==> src/rtl/tone_pkg.sv <==
// Shared types for the tone period meter: period word, FSM state encoding and tick length.
package tone_pkg;

  typedef logic [31:0] period_t;

  typedef enum logic [1:0] {
    IDLE,
    ARMED,
    MEASURE
  } meter_state_t;

  localparam int TICK_NS = 10;

endpackage

==> src/rtl/audio_edge_sync.sv <==
// Brings the raw tone input into the clock100 domain and emits registered
// one-cycle rise/fall pulses taken from the last two synchronized samples.
module audio_edge_sync #(
  parameter int SYNC_STAGES = 2
) (
  input  logic clock100,
  input  logic reset_n,
  input  logic audIn,
  output logic rise,
  output logic fall
);

  logic [SYNC_STAGES-1:0] sync_p0;
  logic                   prev_p1;

  always_ff @(posedge clock100 or negedge reset_n) begin
    if (!reset_n) begin
      sync_p0 <= '0;
      prev_p1 <= 1'b0;
      rise    <= 1'b0;
      fall    <= 1'b0;
    end else begin
      sync_p0 <= {sync_p0[SYNC_STAGES-2:0], audIn};
      // edge stage: compare newest synchronized sample with the one before it
      prev_p1 <= sync_p0[SYNC_STAGES-1];
      rise    <= sync_p0[SYNC_STAGES-1] & ~prev_p1;
      fall    <= ~sync_p0[SYNC_STAGES-1] & prev_p1;
    end
  end

endmodule

==> src/rtl/tone_period_meter.sv <==
// Measures period and high time of a square-wave tone in clock100 ticks and
// hands results off on valid/ready. Define TONE_METER_AVG_EN to report 4-sample averages.
import tone_pkg::*;

module tone_period_meter #(
  parameter period_t MAX_PERIOD  = 32'd10_000_000,
  parameter int      SYNC_STAGES = 2
) (
  input  logic        clock100,
  input  logic        reset_n,
  input  logic        audIn,
  input  logic        enable,
  output logic [31:0] period_out,
  output logic [31:0] high_out,
  output logic        period_valid,
  input  logic        period_ready,
  output logic        overrun,
  output logic        no_tone
);

  function automatic period_t sat_inc(input period_t v);
    return (v >= MAX_PERIOD) ? MAX_PERIOD : v + 32'd1;
  endfunction

  logic         rise, fall;
  meter_state_t state_q, state_d;
  period_t      cnt_q, hi_cap_q, raw_high;
  logic         fall_seen_q;
  logic         cnt_start, raw_res, timeout, hi_load;
  logic         new_res;
  period_t      new_period, new_high;

  audio_edge_sync #(.SYNC_STAGES(SYNC_STAGES)) u_sync (
    .clock100 (clock100),
    .reset_n  (reset_n),
    .audIn    (audIn),
    .rise     (rise),
    .fall     (fall)
  );

  always_ff @(posedge clock100 or negedge reset_n) begin
    if (!reset_n) state_q <= IDLE;
    else          state_q <= state_d;
  end

  always_comb begin
    state_d = state_q;
    if (!enable) begin
      state_d = IDLE;
    end else begin
      case (state_q)
        IDLE:    state_d = ARMED;
        ARMED:   if (rise) state_d = MEASURE;
        MEASURE: if (!rise && cnt_q == MAX_PERIOD) state_d = ARMED;
        default: state_d = IDLE;
      endcase
    end
  end

  always_comb begin
    cnt_start = 1'b0;
    raw_res   = 1'b0;
    timeout   = 1'b0;
    hi_load   = 1'b0;
    if (enable) begin
      case (state_q)
        ARMED:   cnt_start = rise;
        MEASURE: begin
          raw_res = rise;
          timeout = !rise && (cnt_q == MAX_PERIOD);
          hi_load = fall && !fall_seen_q && !rise;
        end
        default: ;
      endcase
    end
  end

  // measure stage: period counter and first-fall capture
  always_ff @(posedge clock100 or negedge reset_n) begin
    if (!reset_n) begin
      cnt_q       <= '0;
      hi_cap_q    <= '0;
      fall_seen_q <= 1'b0;
    end else if (!enable) begin
      cnt_q       <= '0;
      fall_seen_q <= 1'b0;
    end else if (cnt_start || raw_res) begin
      cnt_q       <= 32'd1;
      fall_seen_q <= 1'b0;
    end else if (timeout) begin
      cnt_q       <= '0;
    end else if (state_q == MEASURE) begin
      cnt_q <= sat_inc(cnt_q);
      if (hi_load) begin
        hi_cap_q    <= cnt_q;
        fall_seen_q <= 1'b1;
      end
    end
  end

  // A period with no falling edge seen is reported as fully high
  assign raw_high = fall_seen_q ? hi_cap_q : cnt_q;

`ifdef TONE_METER_AVG_EN
  function automatic period_t avg4(input logic [33:0] s);
    return s[33:2];
  endfunction

  logic [33:0] acc_p_q, acc_h_q, sum_p, sum_h;
  logic [1:0]  idx_q;

  assign sum_p = acc_p_q + {2'b00, cnt_q};
  assign sum_h = acc_h_q + {2'b00, raw_high};

  always_ff @(posedge clock100 or negedge reset_n) begin
    if (!reset_n) begin
      acc_p_q <= '0;
      acc_h_q <= '0;
      idx_q   <= '0;
    end else if (!enable || timeout || (raw_res && idx_q == 2'd3)) begin
      acc_p_q <= '0;
      acc_h_q <= '0;
      idx_q   <= '0;
    end else if (raw_res) begin
      acc_p_q <= sum_p;
      acc_h_q <= sum_h;
      idx_q   <= idx_q + 2'd1;
    end
  end

  assign new_res    = raw_res && (idx_q == 2'd3);
  assign new_period = avg4(sum_p);
  assign new_high   = avg4(sum_h);
`else
  assign new_res    = raw_res;
  assign new_period = cnt_q;
  assign new_high   = raw_high;
`endif

  // output stage: holding register with valid/ready handoff
  always_ff @(posedge clock100 or negedge reset_n) begin
    if (!reset_n) begin
      period_out   <= '0;
      high_out     <= '0;
      period_valid <= 1'b0;
      overrun      <= 1'b0;
      no_tone      <= 1'b0;
    end else begin
      overrun <= 1'b0;
      if (new_res) begin
        period_out   <= new_period;
        high_out     <= new_high;
        period_valid <= 1'b1;
        overrun      <= period_valid && !period_ready;
      end else if (period_valid && period_ready) begin
        period_valid <= 1'b0;
      end
      if (timeout)      no_tone <= 1'b1;
      else if (new_res) no_tone <= 1'b0;
    end
  end

endmodule

==> config.mk <==
export PLATFORM = ihp-sg13g2
export DESIGN_NAME = tone_period_meter
export DESIGN_NICKNAME = d
export VERILOG_FILES = /design/src/rtl/tone_pkg.sv /design/src/rtl/audio_edge_sync.sv /design/src/rtl/tone_period_meter.sv
export SDC_FILE = /design/constraint.sdc
export NUM_CORES = 1
export LEC_CHECK = 0
export ABC_AREA = 0
export CAP_MARGIN = 20
export CORE_ASPECT_RATIO = 0.8
export CORE_MARGIN = 20
export CORE_UTILIZATION = 50
export CTS_CLUSTER_DIAMETER = 80
export DETAILED_ROUTE_END_ITERATION = 16
export DONT_BUFFER_PORTS = 1
export PLACE_DENSITY_LB_ADDON = 0.3
export SLEW_MARGIN = 20
export SYNTH_ARGS = -nofsm -noshare
export SYNTH_HDL_FRONTEND = slang
export SYNTH_HIERARCHICAL = 1
export SYNTH_SLANG_ARGS = --single-unit
==> constraint.sdc <==
create_clock -name clock100 -period 1.6 [get_ports clock100]
set_input_delay 0.32 -clock clock100 [delete_from_list [all_inputs] [get_ports clock100]]
set_output_delay 0.32 -clock clock100 [all_outputs]
set_load 0.02 [all_outputs]
After elaboration in Yosys (flattened, before gate mapping). Cells that the tools add are included.

Register bits after elaboration: 139. Input port bits: 5. Output and inout bits: 67. Logic and storage cells: 73.

$add $sub $neg: 1. $lt $le $gt $ge: 1. Eq/ne operators: 9. Multiplexer cells: 28. Bitwise operators: 6. Reductions and logical operators: 15.

Operators with widths (count): 32-bit two-way mux (6); 32-bit by 1-bit adder with 32-bit output (second input constant) (1); 32-bit by 24-bit equality test with 1-bit output (second input constant) (1); 32-bit by 24-bit greater-or-equal comparator with 1-bit output (second input constant) (1); 1-bit two-way mux (18); 2-bit two-way mux (3); 3-bit by 1-bit != test with 1-bit output (second input constant) (2); 3-bit by 2-bit != test with 1-bit output (second input constant) (2); 2-bit one-hot mux with 3 select lines (1); 1-bit logical AND (5); 5-bit AND reduction (1); 4-bit by 1-bit != test with 1-bit output (second input constant) (1); 1-bit inverter (4); 2-bit nonzero test (2); 1-bit zero test (3); 3-bit != test (second input constant) (1); 3-bit AND reduction (1); 1-bit bitwise AND (2); 2-bit by 1-bit equality test with 1-bit output (second input constant) (1); 2-bit equality test (second input constant) (1); 2-bit zero test (1); 2-bit AND reduction (1); 1-bit logical OR (1).

Depth between registers and ports, before layout. Gate-level depths: netlist of run 1.

Depth in word-level cells: 10. Mapped depth: 10. Gate-level depth less buffers: 6.

Hierarchy. Netlist of run 1, hierarchy kept.

Modules (own cells, without submodules): tone_period_meter (instances 1, cells each 473, area an instance 8982.9 um^2); audio_edge_sync (instances 1, cells each 7, area an instance 263.1 um^2).

Worst setup path after synthesis of run 1. OpenSTA, ideal clock, no wires.

Kind: reg-to-reg. Start point: register cnt_q[16]. End point: register hi_cap_q[15]. Library setup time: 119 ps. Arrival: 1218 ps. Slack: 263 ps. Cell stages (with the launch flop): 11. Buffers on the path: 4. Period minus slack after synthesis: 1337 ps. Path through: dfrbpq_1 -> buf_4 -> or3_1 -> nor4_1 -> and4_1 -> buf_4 -> nand2b_1 -> nor3_1 -> buf_4 -> buf_8 -> mux2_1.

Longest elaborated chain between the ends: 6.

RTL lines: from (decl) (RTL line tone_period_meter.sv:27) `period_t cnt_q, hi_cap_q, raw_high;`; from (signal assigned) (RTL line tone_period_meter.sv:93) `cnt_q <= sat_inc(cnt_q);`; 32-bit by 24-bit equality test with 1-bit output (RTL line tone_period_meter.sv:70) `timeout = !rise && (cnt_q == MAX_PERIOD);`; 1-bit logical AND (RTL line tone_period_meter.sv:70); 1-bit two-way mux (RTL line tone_period_meter.sv:66) `case (state_q)`; 1-bit two-way mux (RTL line tone_period_meter.sv:65) `if (enable) begin`; 1-bit inverter (no line); 5-bit AND reduction (no line); to (signal assigned) (RTL line tone_period_meter.sv:95) `hi_cap_q <= cnt_q;`; to (decl) (RTL line tone_period_meter.sv:27).

No other way between the ends. A chain may end at the register's enable or synchronous reset.

Worst setup path after layout of run 1.
Start point: register cnt_q[20]. End point: register hi_cap_q[16].

The elaborated chain is that of the path after synthesis.

==> flow_summary.toml, run 1 <==
[floorplan]
start_util = 0.520
die_w_microns = 192
tap_cells = 0
rows = 31
core_area_sq_um = 17800
die_y_microns = 162
num_io_pins = 72
floorplan.die_area_sq_um = 31000

[route]
wl_per_cell_microns = 30.4
drc_errors = 0
drt-total-wl_microns = 15400
drt-initial-drc-count = 164
ant_nets = 0
num_vias = 3290
drt-pass1-iter-count = 4
vias_per_cell = 6.49

[timing]
drv_fanout = 1
final_hold_viol_count = 0
fmax_mhz = 686
setup_viol = 0
setup_tns_ps = 0
finalWorstSetupSlack_ps = 143
finalMaxSlewViolations = 0
fin_crit_sh = 0.911
fin_skew_ps = 2.94
fin_crit_ps = 1460
rsz0062_at_grt = "no"
max_slew_margin = 0.904
worst_pin_slew_ps = 240

[placement]
port-buffer-count = 0
dp_slack_ps = 125
post-dp-hpwl_microns = 11100
gp_congestion = 0.529

[pwr]
combPwrFrac = 0.020
cellPowerDensity_nw_per_um2 = 643
p_total_mw = 6.30
p_sw_uw = 957
vdd_drop_max_v = 0.00988
pwr-share-clk = 0.359
p_sw_frac = 0.152
intPower_mw = 5.34
p_leak_nw = 560
seqPwrFrac = 0.621

[logic_synthesis]
netlist_top_cells_area = "dfrbpq_1 (57%), mux2_1 (9.4%), a21oi_1 (5.5%), nor2_1 (4.6%), buf_8 (2.8%)"
ys.flop_type = "dfrbpq_1"
yosysTopAreaCell = "dfrbpq_1"
synthTopCellsByCount = "dfrbpq_1 (107), nor2_1 (58), a21oi_1 (56)"
ys_ff_latch = 107
syn_area_sq_um = 9250
synth_area_per_cell_sq_um = 19.3
syn_inst = 480
ys_types = 31
ys_seq_area_frac = 0.567
synthMostInstantiatedCell = "dfrbpq_1"
yosys_warnings = 4
netlist.area_leader.share = 0.567

[global_route]
grt_pass1_wl_microns = 24100
grt_antenna_before_repair = 0
grt_pass1_vias = 3600
grtUsageTotal = 0.0693
grt_max_degree = 108
grt_overflow = 0

[clocking]
clock_latency_ps = 300
cts_root_buffer = "buf_8"
cts_hold_buf = 0
tritoncts = "built"
path_clk_slew_ps = 30
h-tree-depth = 4
clockBufferDepth = 2
numCtsBuffers = 17
clkSinkCount = 107
cts_setup_buffers = 0

[cells_and_area]
fillers = 918
synthToLayoutAreaGrowth_pct = 5.97
multi_input_area_sq_um = 3200
drive_gt1_frac = 0.0513
final_nets = 509
seq_area_sq_um = 5240
n_antenna_cell = 0

[min_path]
hold_path_end = "u_sync/sync_p0[0]"
min_path_type = "input port to flop"
min_path_cells = 0
hold_path_startpoint = "audIn"

[setup_path]
startpoint = "cnt_q[20]"
crit_type = "flop to flop"
required_ps = 1780
reg2reg_depth = 8
critPathMaxFanout = 8
cp-end-kind = "flop"
rr_endpoint = "hi_cap_q[16]"
reg2reg_from = "cnt_q[20]"
critPathLaunchType = "flop"
crit_arrival_ps = 1630
r2r_slack_ps = 140

[outcome]
violations = "fanout limit"
status = "finished, violations left"

[flow_run]
maxCapViolCount = 0
## metrics by stage
step,cells,util,instance area (sq um),hold slack (ps)
final,507,0.551,9800,50.2
after detailed placement,485,0.507,9010,189
after global routing,507,0.551,9800,21.1
after global placement,485,0.507,9010,186
after CTS,507,0.551,9790,32.6
after floorplan,495,-,9360,184
## per-layer routing
| metal | share of wire | GRT usage | vias up | wire, microns |
|---|---|---|---|---|
| Metal1 | - | - | 1715 | - |
| Metal3 | 0.52 | 0.129 | 35 | 8090 |
| Metal5 | 0 | 0 | - | 0 |
| Metal4 | 0.013 | 0 | 0 | 197 |
| Metal2 | 0.46 | 0.149 | 1540 | 7130 |
## cell type report
type                            instances  share of cell area
Sequential cell                       107               0.535
Multi-Input combinational cell        297               0.327
Clock buffer                           17              0.0765
Timing Repair Buffer                   55              0.0417
Tie cell                               16              0.0119
Inverter                               10             0.00556
Clock inverter                          5             0.00278
## state kept, by name, summed over array words and instances (netlist names)
| name | count |
|---|---|
| u_sync/fall | 1 |
| no_tone | 1 |
| period_valid | 1 |
| period_out | 24 |
| high_out | 24 |
| u_sync/prev_p1 | 1 |
| u_sync/sync_p0 | 2 |
| overrun | 1 |
| state_q | 2 |
| fall_seen_q | 1 |
| cnt_q | 24 |
| hi_cap_q | 24 |
| u_sync/rise | 1 |
## kinds of logic after synthesis
| logic type | count (synthesis) | synth area share |
|---|---|---|
| mux | 48 | 0.0942 |
| compound gates | 79 | 0.0791 |
| simple gates | 155 | 0.149 |
| buf+inv | 75 | 0.0869 |
| other cells | 1 | 0.000785 |
| flops | 107 | 0.567 |
| xor+xnor | 15 | 0.0235 |
## how the worst max path moves through the flow
stage,slack [ps],depth (start not counted),endpoint
2_1_floorplan,260,10,hi_cap_q[15]
3_3_place_gp,170,7,hi_cap_q[23]
3_5_place_dp,120,7,hi_cap_q[4]
4_1_cts,140,7,hi_cap_q[16]
5_1_grt,60,6,period_out[23]
6_report,140,8,hi_cap_q[16]
## power groups by stage
| stage | combinational [mW] | sequential (mW) | clock [mW] |
|---|---|---|---|
| global route | 0.147 | 3.92 | 2.39 |
| floorplan | 0.121 | 3.92 | 0 |
| finish | 0.127 | 3.91 | 2.26 |
| detailed placement | 0.122 | 3.95 | 0 |
| global placement | 0.118 | 3.95 | 0 |
| CTS | 0.125 | 3.92 | 2.30 |
## placed cells by master, fill, tap and decap left out, types with 6 or more instances in the layout
cell,n
nor2b_1,24
xor2_1,10
mux2_1,48
and4_1,7
nand4_1,6
nor2_1,58
a21oi_1,56
o21ai_1,17
tielo,16
buf_16,16
inv_1,15
nand3_1,17
dfrbpq_1,107
buf_1,50
nand2_1,13
## critical path, stage by stage, from the launching register on
cell	delay [ps]
dfrbpq_1	240
nand3_1	160
nor4_1	150
and4_1	200
nand2b_1	90
nor3_1	50
buf_1	130
buf_2	160
mux2_1	150
## timing repair
item                       CTS  global route
hold endpoints to repair     0             0
setup endpoints to repair    0             4
gates resized for setup      0             1
(Power assumes the default switching activity.)
==> run 2: changes to the inputs <==
- REMOVE_ABC_BUFFERS: not set -> 1
==> run 2 against run 1 <==
The run still ends with fanout limit unresolved. Clock power barely moved. Non-clock buffer count rose by 2. Sequential power barely moved. Combinational power about the same. Worst setup slack worse by 19 ps. Via count decreased by 0.64%. Cell count grew 0.39%. Power up 0.20%. Register-to-register slack worse by 20 ps. Highest routed layer is now Metal5.
==> flow_summary.toml, run 2 (synthesis gave the netlist of run 1 again) <==
[placement]
dp_slack_ps = 126
place_inst = 487
placed_cell_area_sq_um = 9120
post-dp-hpwl_microns = 11100
port-buffer-count = 0
gp_congestion = 0.496

[setup_path]
critPathLaunchType = "flop"
reg2reg_from = "cnt_q[21]"
crit_type = "flop to flop"
required_ps = 1780
rr_endpoint = "hi_cap_q[4]"
r2r_slack_ps = 120
critPathMaxFanout = 8
cp-end-kind = "flop"
reg2reg_depth = 8
crit_arrival_ps = 1660

[route]
routed-wl-metal4_microns = 173
wl_per_cell_microns = 29.9
num_vias = 3269
drt-initial-drc-count = 116
ant_nets = 0
drt-metal2-wl_microns = 7480
drt-pass1-iter-count = 4
dr_wl_metal3_microns = 7540
drc_errors = 0
drt-total-wl_microns = 15200
vias_per_cell = 6.42

[outcome]
status = "finished, violations left"
violations = "fanout limit"

[cells_and_area]
final_common_cell = "dfrbpq_1"
fillers = 908
final_cells = 509
synthToLayoutAreaGrowth_pct = 7.01
final_cell_mix = "dfrbpq_1 (107), nor2_1 (58), a21oi_1 (56)"
drive_gt1_frac = 0.0609
n_antenna_cell = 0
fin_area_sq_um = 9890
final_nets = 511

[floorplan]
floorplan.die_area_sq_um = 31000
core_area_sq_um = 17800
die_w_microns = 192
num_io_pins = 72
start_util = 0.520
tap_cells = 0
rows = 31
die_y_microns = 162

[global_route]
grt_pass1_vias = 3508
grt_max_degree = 108
grt_antenna_before_repair = 0
grtUsageTotal = 0.0682
grt_pass1_wl_microns = 23700
grt_overflow = 0

[clocking]
tritoncts = "built"
h-tree-depth = 4
cts_root_buffer = "buf_8"
path_clk_slew_ps = 30
cts_hold_buf = 0
cts_setup_buffers = 0
clkSinkCount = 107
clockBufferDepth = 2
ctsResizeCount = 0
numCtsBuffers = 17
clock_latency_ps = 300

[timing]
hold_slack_ps = 48.2
setup_viol = 0
fmax_mhz = 678
worst_pin_slew_ps = 237
fin_crit_sh = 0.922
finalWorstSetupSlack_ps = 124
drv_fanout = 1
fin_skew_ps = 6.04
final_hold_viol_count = 0
fin_crit_ps = 1480
finalMaxSlewViolations = 0
rsz0062_at_grt = "no"
max_slew_margin = 0.905

[pwr]
p_total_mw = 6.31
vdd_drop_max_v = 0.00617
cellPowerDensity_nw_per_um2 = 638
p_leak_nw = 559

[flow_run]
maxCapViolCount = 0

[min_path]
hold_path_startpoint = "audIn"
min_path_cells = 0
hold_path_end = "u_sync/sync_p0[0]"
min_path_type = "input port to flop"
## run 2: changes by cell type in the layout (fill, tap and decap cells not counted), sizes merged
cell and delta:
buf +2
## run 2: per-stage QoR
step / setup TNS, ps / util
global route: 0 / 0.557
CTS: 0 / 0.557
global placement: 0 / 0.513
finish: 0 / 0.557
floorplan: -15440 / -
detailed placement: 0 / 0.513
## run 2: final cells by class
class,count,area (sq um),area share
clock inverter,5,27.2,0.00275
tie,16,116,0.0117
timing repair buffer,57,512,0.0517
sequential,107,5240,0.530
clock buffer,17,749,0.0757
multi-input combinational,297,3190,0.323
inverter,10,54.4,0.00550
## run 2: layer usage
| metal | up-vias | track usage | share of wire |
|---|---|---|---|
| Metal2 | 1512 | 0.156 | 0.49 |
| Metal5 | - | 0 | 0.00039 |
| Metal4 | 2 | 0 | 0.011 |
| Metal1 | 1722 | - | - |
| Metal3 | 33 | 0.120 | 0.50 |
## run 2: worst max-delay path, stage by stage, from the launching register on
cell and delay [ps]:
dfrbpq_1 260, or2_1 140, nor3_1 50, and4_1 110, nand2b_1 100, nor3_1 160
buf_2 210, buf_2 160, mux2_1 170
## run 2: worst max path at each step
| stage | to | from | cells after the start |
|---|---|---|---|
| 4_1_cts | hi_cap_q[4] | cnt_q[21] | 8 |
| 3_5_place_dp | hi_cap_q[10] | enable | 7 |
| 2_1_floorplan | hi_cap_q[0] | cnt_q[16] | 6 |
| 3_3_place_gp | hi_cap_q[4] | enable | 7 |
| 6_report | hi_cap_q[4] | cnt_q[21] | 8 |
| 5_1_grt | cnt_q[20] | cnt_q[20] | 8 |
## run 2: power breakdown
group          total [mW]  internal [mW]  switching (mW)
Clock                2.27           1.51           0.767
Combinational       0.129         0.0546          0.0747
Sequential           3.91           3.79           0.123
Total                6.31           5.35           0.965
==> run 3: changes to the inputs <==
- SYNTH_HIERARCHICAL: 1 -> not set
==> run 3 against run 2 <==
The flow still finishes with violations (fanout limit). Clock power about the same. Power decreased by 5.0%. Fmax decreased by 1.6%. Critical path type unchanged. Largest cell class unchanged. Highest routed layer unchanged.
==> flow_summary.toml, run 3 <==
[cells_and_area]
drive_gt1_frac = 0.0639
final_common_cell = "dfrbpq_1"
final_core_util = 0.560
final_cells = 532
final_cell_mix = "dfrbpq_1 (107), o21ai_1 (58), nand2_1 (54)"
synthToLayoutAreaGrowth_pct = 7.06
n_antenna_cell = 0
final_nets = 534
fin_area_sq_um = 9990

[floorplan]
rows = 31
die_w_microns = 193
start_util = 0.523
num_io_pins = 72
core_area_sq_um = 17800
tap_cells = 0
floorplan.die_area_sq_um = 31300
die_y_microns = 162

[logic_synthesis]
synthTopCellsByCount = "dfrbpq_1 (107), o21ai_1 (58), nand2_1 (54)"
syn_inst = 501
syn_area_sq_um = 9330
ys_types = 34
yosys_warnings = 1
yosysTopAreaCell = "dfrbpq_1"
synth_area_per_cell_sq_um = 18.6
ys.flop_type = "dfrbpq_1"
ys_ff_latch = 107
netlist.area_leader.share = 0.562
synthMostInstantiatedCell = "dfrbpq_1"
ys_seq_area_frac = 0.562
netlist_top_cells_area = "dfrbpq_1 (56%), mux2_1 (7.6%), o21ai_1 (5.6%), nand2_1 (4.2%), a21oi_1 (3.7%)"

[route]
drt-total-wl_microns = 14700
wl_per_cell_microns = 27.7
vias_per_cell = 6.42
routed.top_layer = "Metal5"
drt-pass1-iter-count = 4
dr_wl_metal3_microns = 7150
routed-wl-metal4_microns = 234
drt-metal2-wl_microns = 7340
drc_errors = 0
num_vias = 3416
ant_nets = 0
drt-initial-drc-count = 146

[timing]
max_slew_margin = 0.842
setup_tns_ps = 0
worst_pin_slew_ps = 396
fin_skew_ps = 6.26
final_hold_viol_count = 0
fin_crit_sh = 0.937
setup_viol = 0
fmax_mhz = 667
finalMaxSlewViolations = 0
rsz0062_at_grt = "no"
hold_slack_ps = 55.1
fin_crit_ps = 1500
drv_fanout = 1

[setup_path]
critPathLaunchType = "flop"
reg2reg_from = "cnt_q[3]"
path_delay_family = "simple AND/OR/NAND/NOR gates"
crit_type = "flop to flop"
critPathMaxFanout = 8
required_ps = 1780
cp_num_buf_inv = 0
worstPathCellList = "nand4_1, or2_1, nor4_2, nand4_1, xor2_1, nor2_2"
cp_common_cell = "nand4_1"
r2r_slack_ps = 100
slowest_stage = "nor4_2"
startpoint = "cnt_q[3]"
critical-path-max-stage-delay_ps = 290
crit_arrival_ps = 1680
cp-end-kind = "flop"

[clocking]
h-tree-depth = 4
clkSinkCount = 107
clockBufferDepth = 2
numCtsBuffers = 17
clock_latency_ps = 300
tritoncts = "built"
cts_root_buffer = "buf_8"
path_clk_slew_ps = 30

[global_route]
grt_max_degree = 108
grt_overflow = 0
grt_antenna_before_repair = 0
grt_pass1_wl_microns = 23400
grt_pass1_vias = 3609
grtUsageTotal = 0.0651

[placement]
gp_congestion = 0.534
post-dp-hpwl_microns = 10800
placed_cell_area_sq_um = 9180
place_inst = 507
port-buffer-count = 0

[pwr]
vdd_drop_max_v = 0.0136
p_leak_nw = 553
cellPowerDensity_nw_per_um2 = 601

[outcome]
violations = "fanout limit"
status = "finished, violations left"

[flow_run]
maxCapViolCount = 0

[min_path]
min_path_type = "input port to flop"
hold_path_startpoint = "audIn"
-- run 3: changes by cell type after synthesis, moves of 5 or more --
cell,previous run,this run
nand3_1,17,12
mux2_1,48,39
a21oi_1,56,38
o21ai_1,17,58
nor2_1,58,26
nand2_1,13,54
xor2_1,10,3
buf_8,11,0
a21o_1,2,8
buf_1,33,38
-- run 3: stage by stage --
stage               power [mW]  setup WS [ps]
global placement          3.78           89.6
floorplan                 3.76          -1110
detailed placement        3.79           21.0
finish                    6.00            101
global route              6.15           25.7
CTS                       6.04           29.4
-- run 3: metal layers --
| layer | track usage | vias to the layer above |
|---|---|---|
| Metal1 | - | 1808 |
| Metal2 | 0.146 | 1548 |
| Metal3 | 0.117 | 58 |
| Metal4 | 0.000430 | 2 |
| Metal5 | 0 | - |
-- run 3: area by class of cell --
cell class | count | area [sq um]
Inverter | 12 | 65.3
Tie cell | 16 | 116
Fill cell | 921 | 7840
Clock buffer | 17 | 749
Clock inverter | 5 | 27.2
Timing Repair Buffer | 58 | 494
Sequential cell | 107 | 5240
Multi-Input combinational cell | 317 | 3300
-- run 3: what timing repair did --
item	CTS	global route
resized for setup	0	1
endpoints found under the setup margin	0	10
hold buffers	0	0
setup buffers	0	3
hold endpoints to repair	0	0
-- run 3: kinds of logic (layout without fill, tap and decap cells) --
kind of cell | count (synthesis) | in the layout | synth area share
buffers and inverters | 76 | 92 | 0.0850
multiplexers | 41 | 41 | 0.0801
AO/OA/AOI/OAI | 106 | 106 | 0.107
flip-flops | 107 | 107 | 0.562
other | 1 | 16 | 0.000778
XOR/XNOR | 5 | 5 | 0.00778
AND/OR/NAND/NOR | 165 | 165 | 0.158
-- run 3: report_power, final --
group	internal [mW]	total, mW	switching, mW
Combinational	0.0346	0.100	0.0655
Sequential	3.64	3.66	0.0135
Clock	1.50	2.24	0.737
-- run 3: final timing paths --
kind,to,cells past startpoint
max,cnt_q[17],6
max reg2reg,cnt_q[17],6
max in group asynchronous,no_tone,0
min,u_sync.sync_p0[0],0
min reg2reg,u_sync.sync_p0[1],0
min in group asynchronous,high_out[1],0
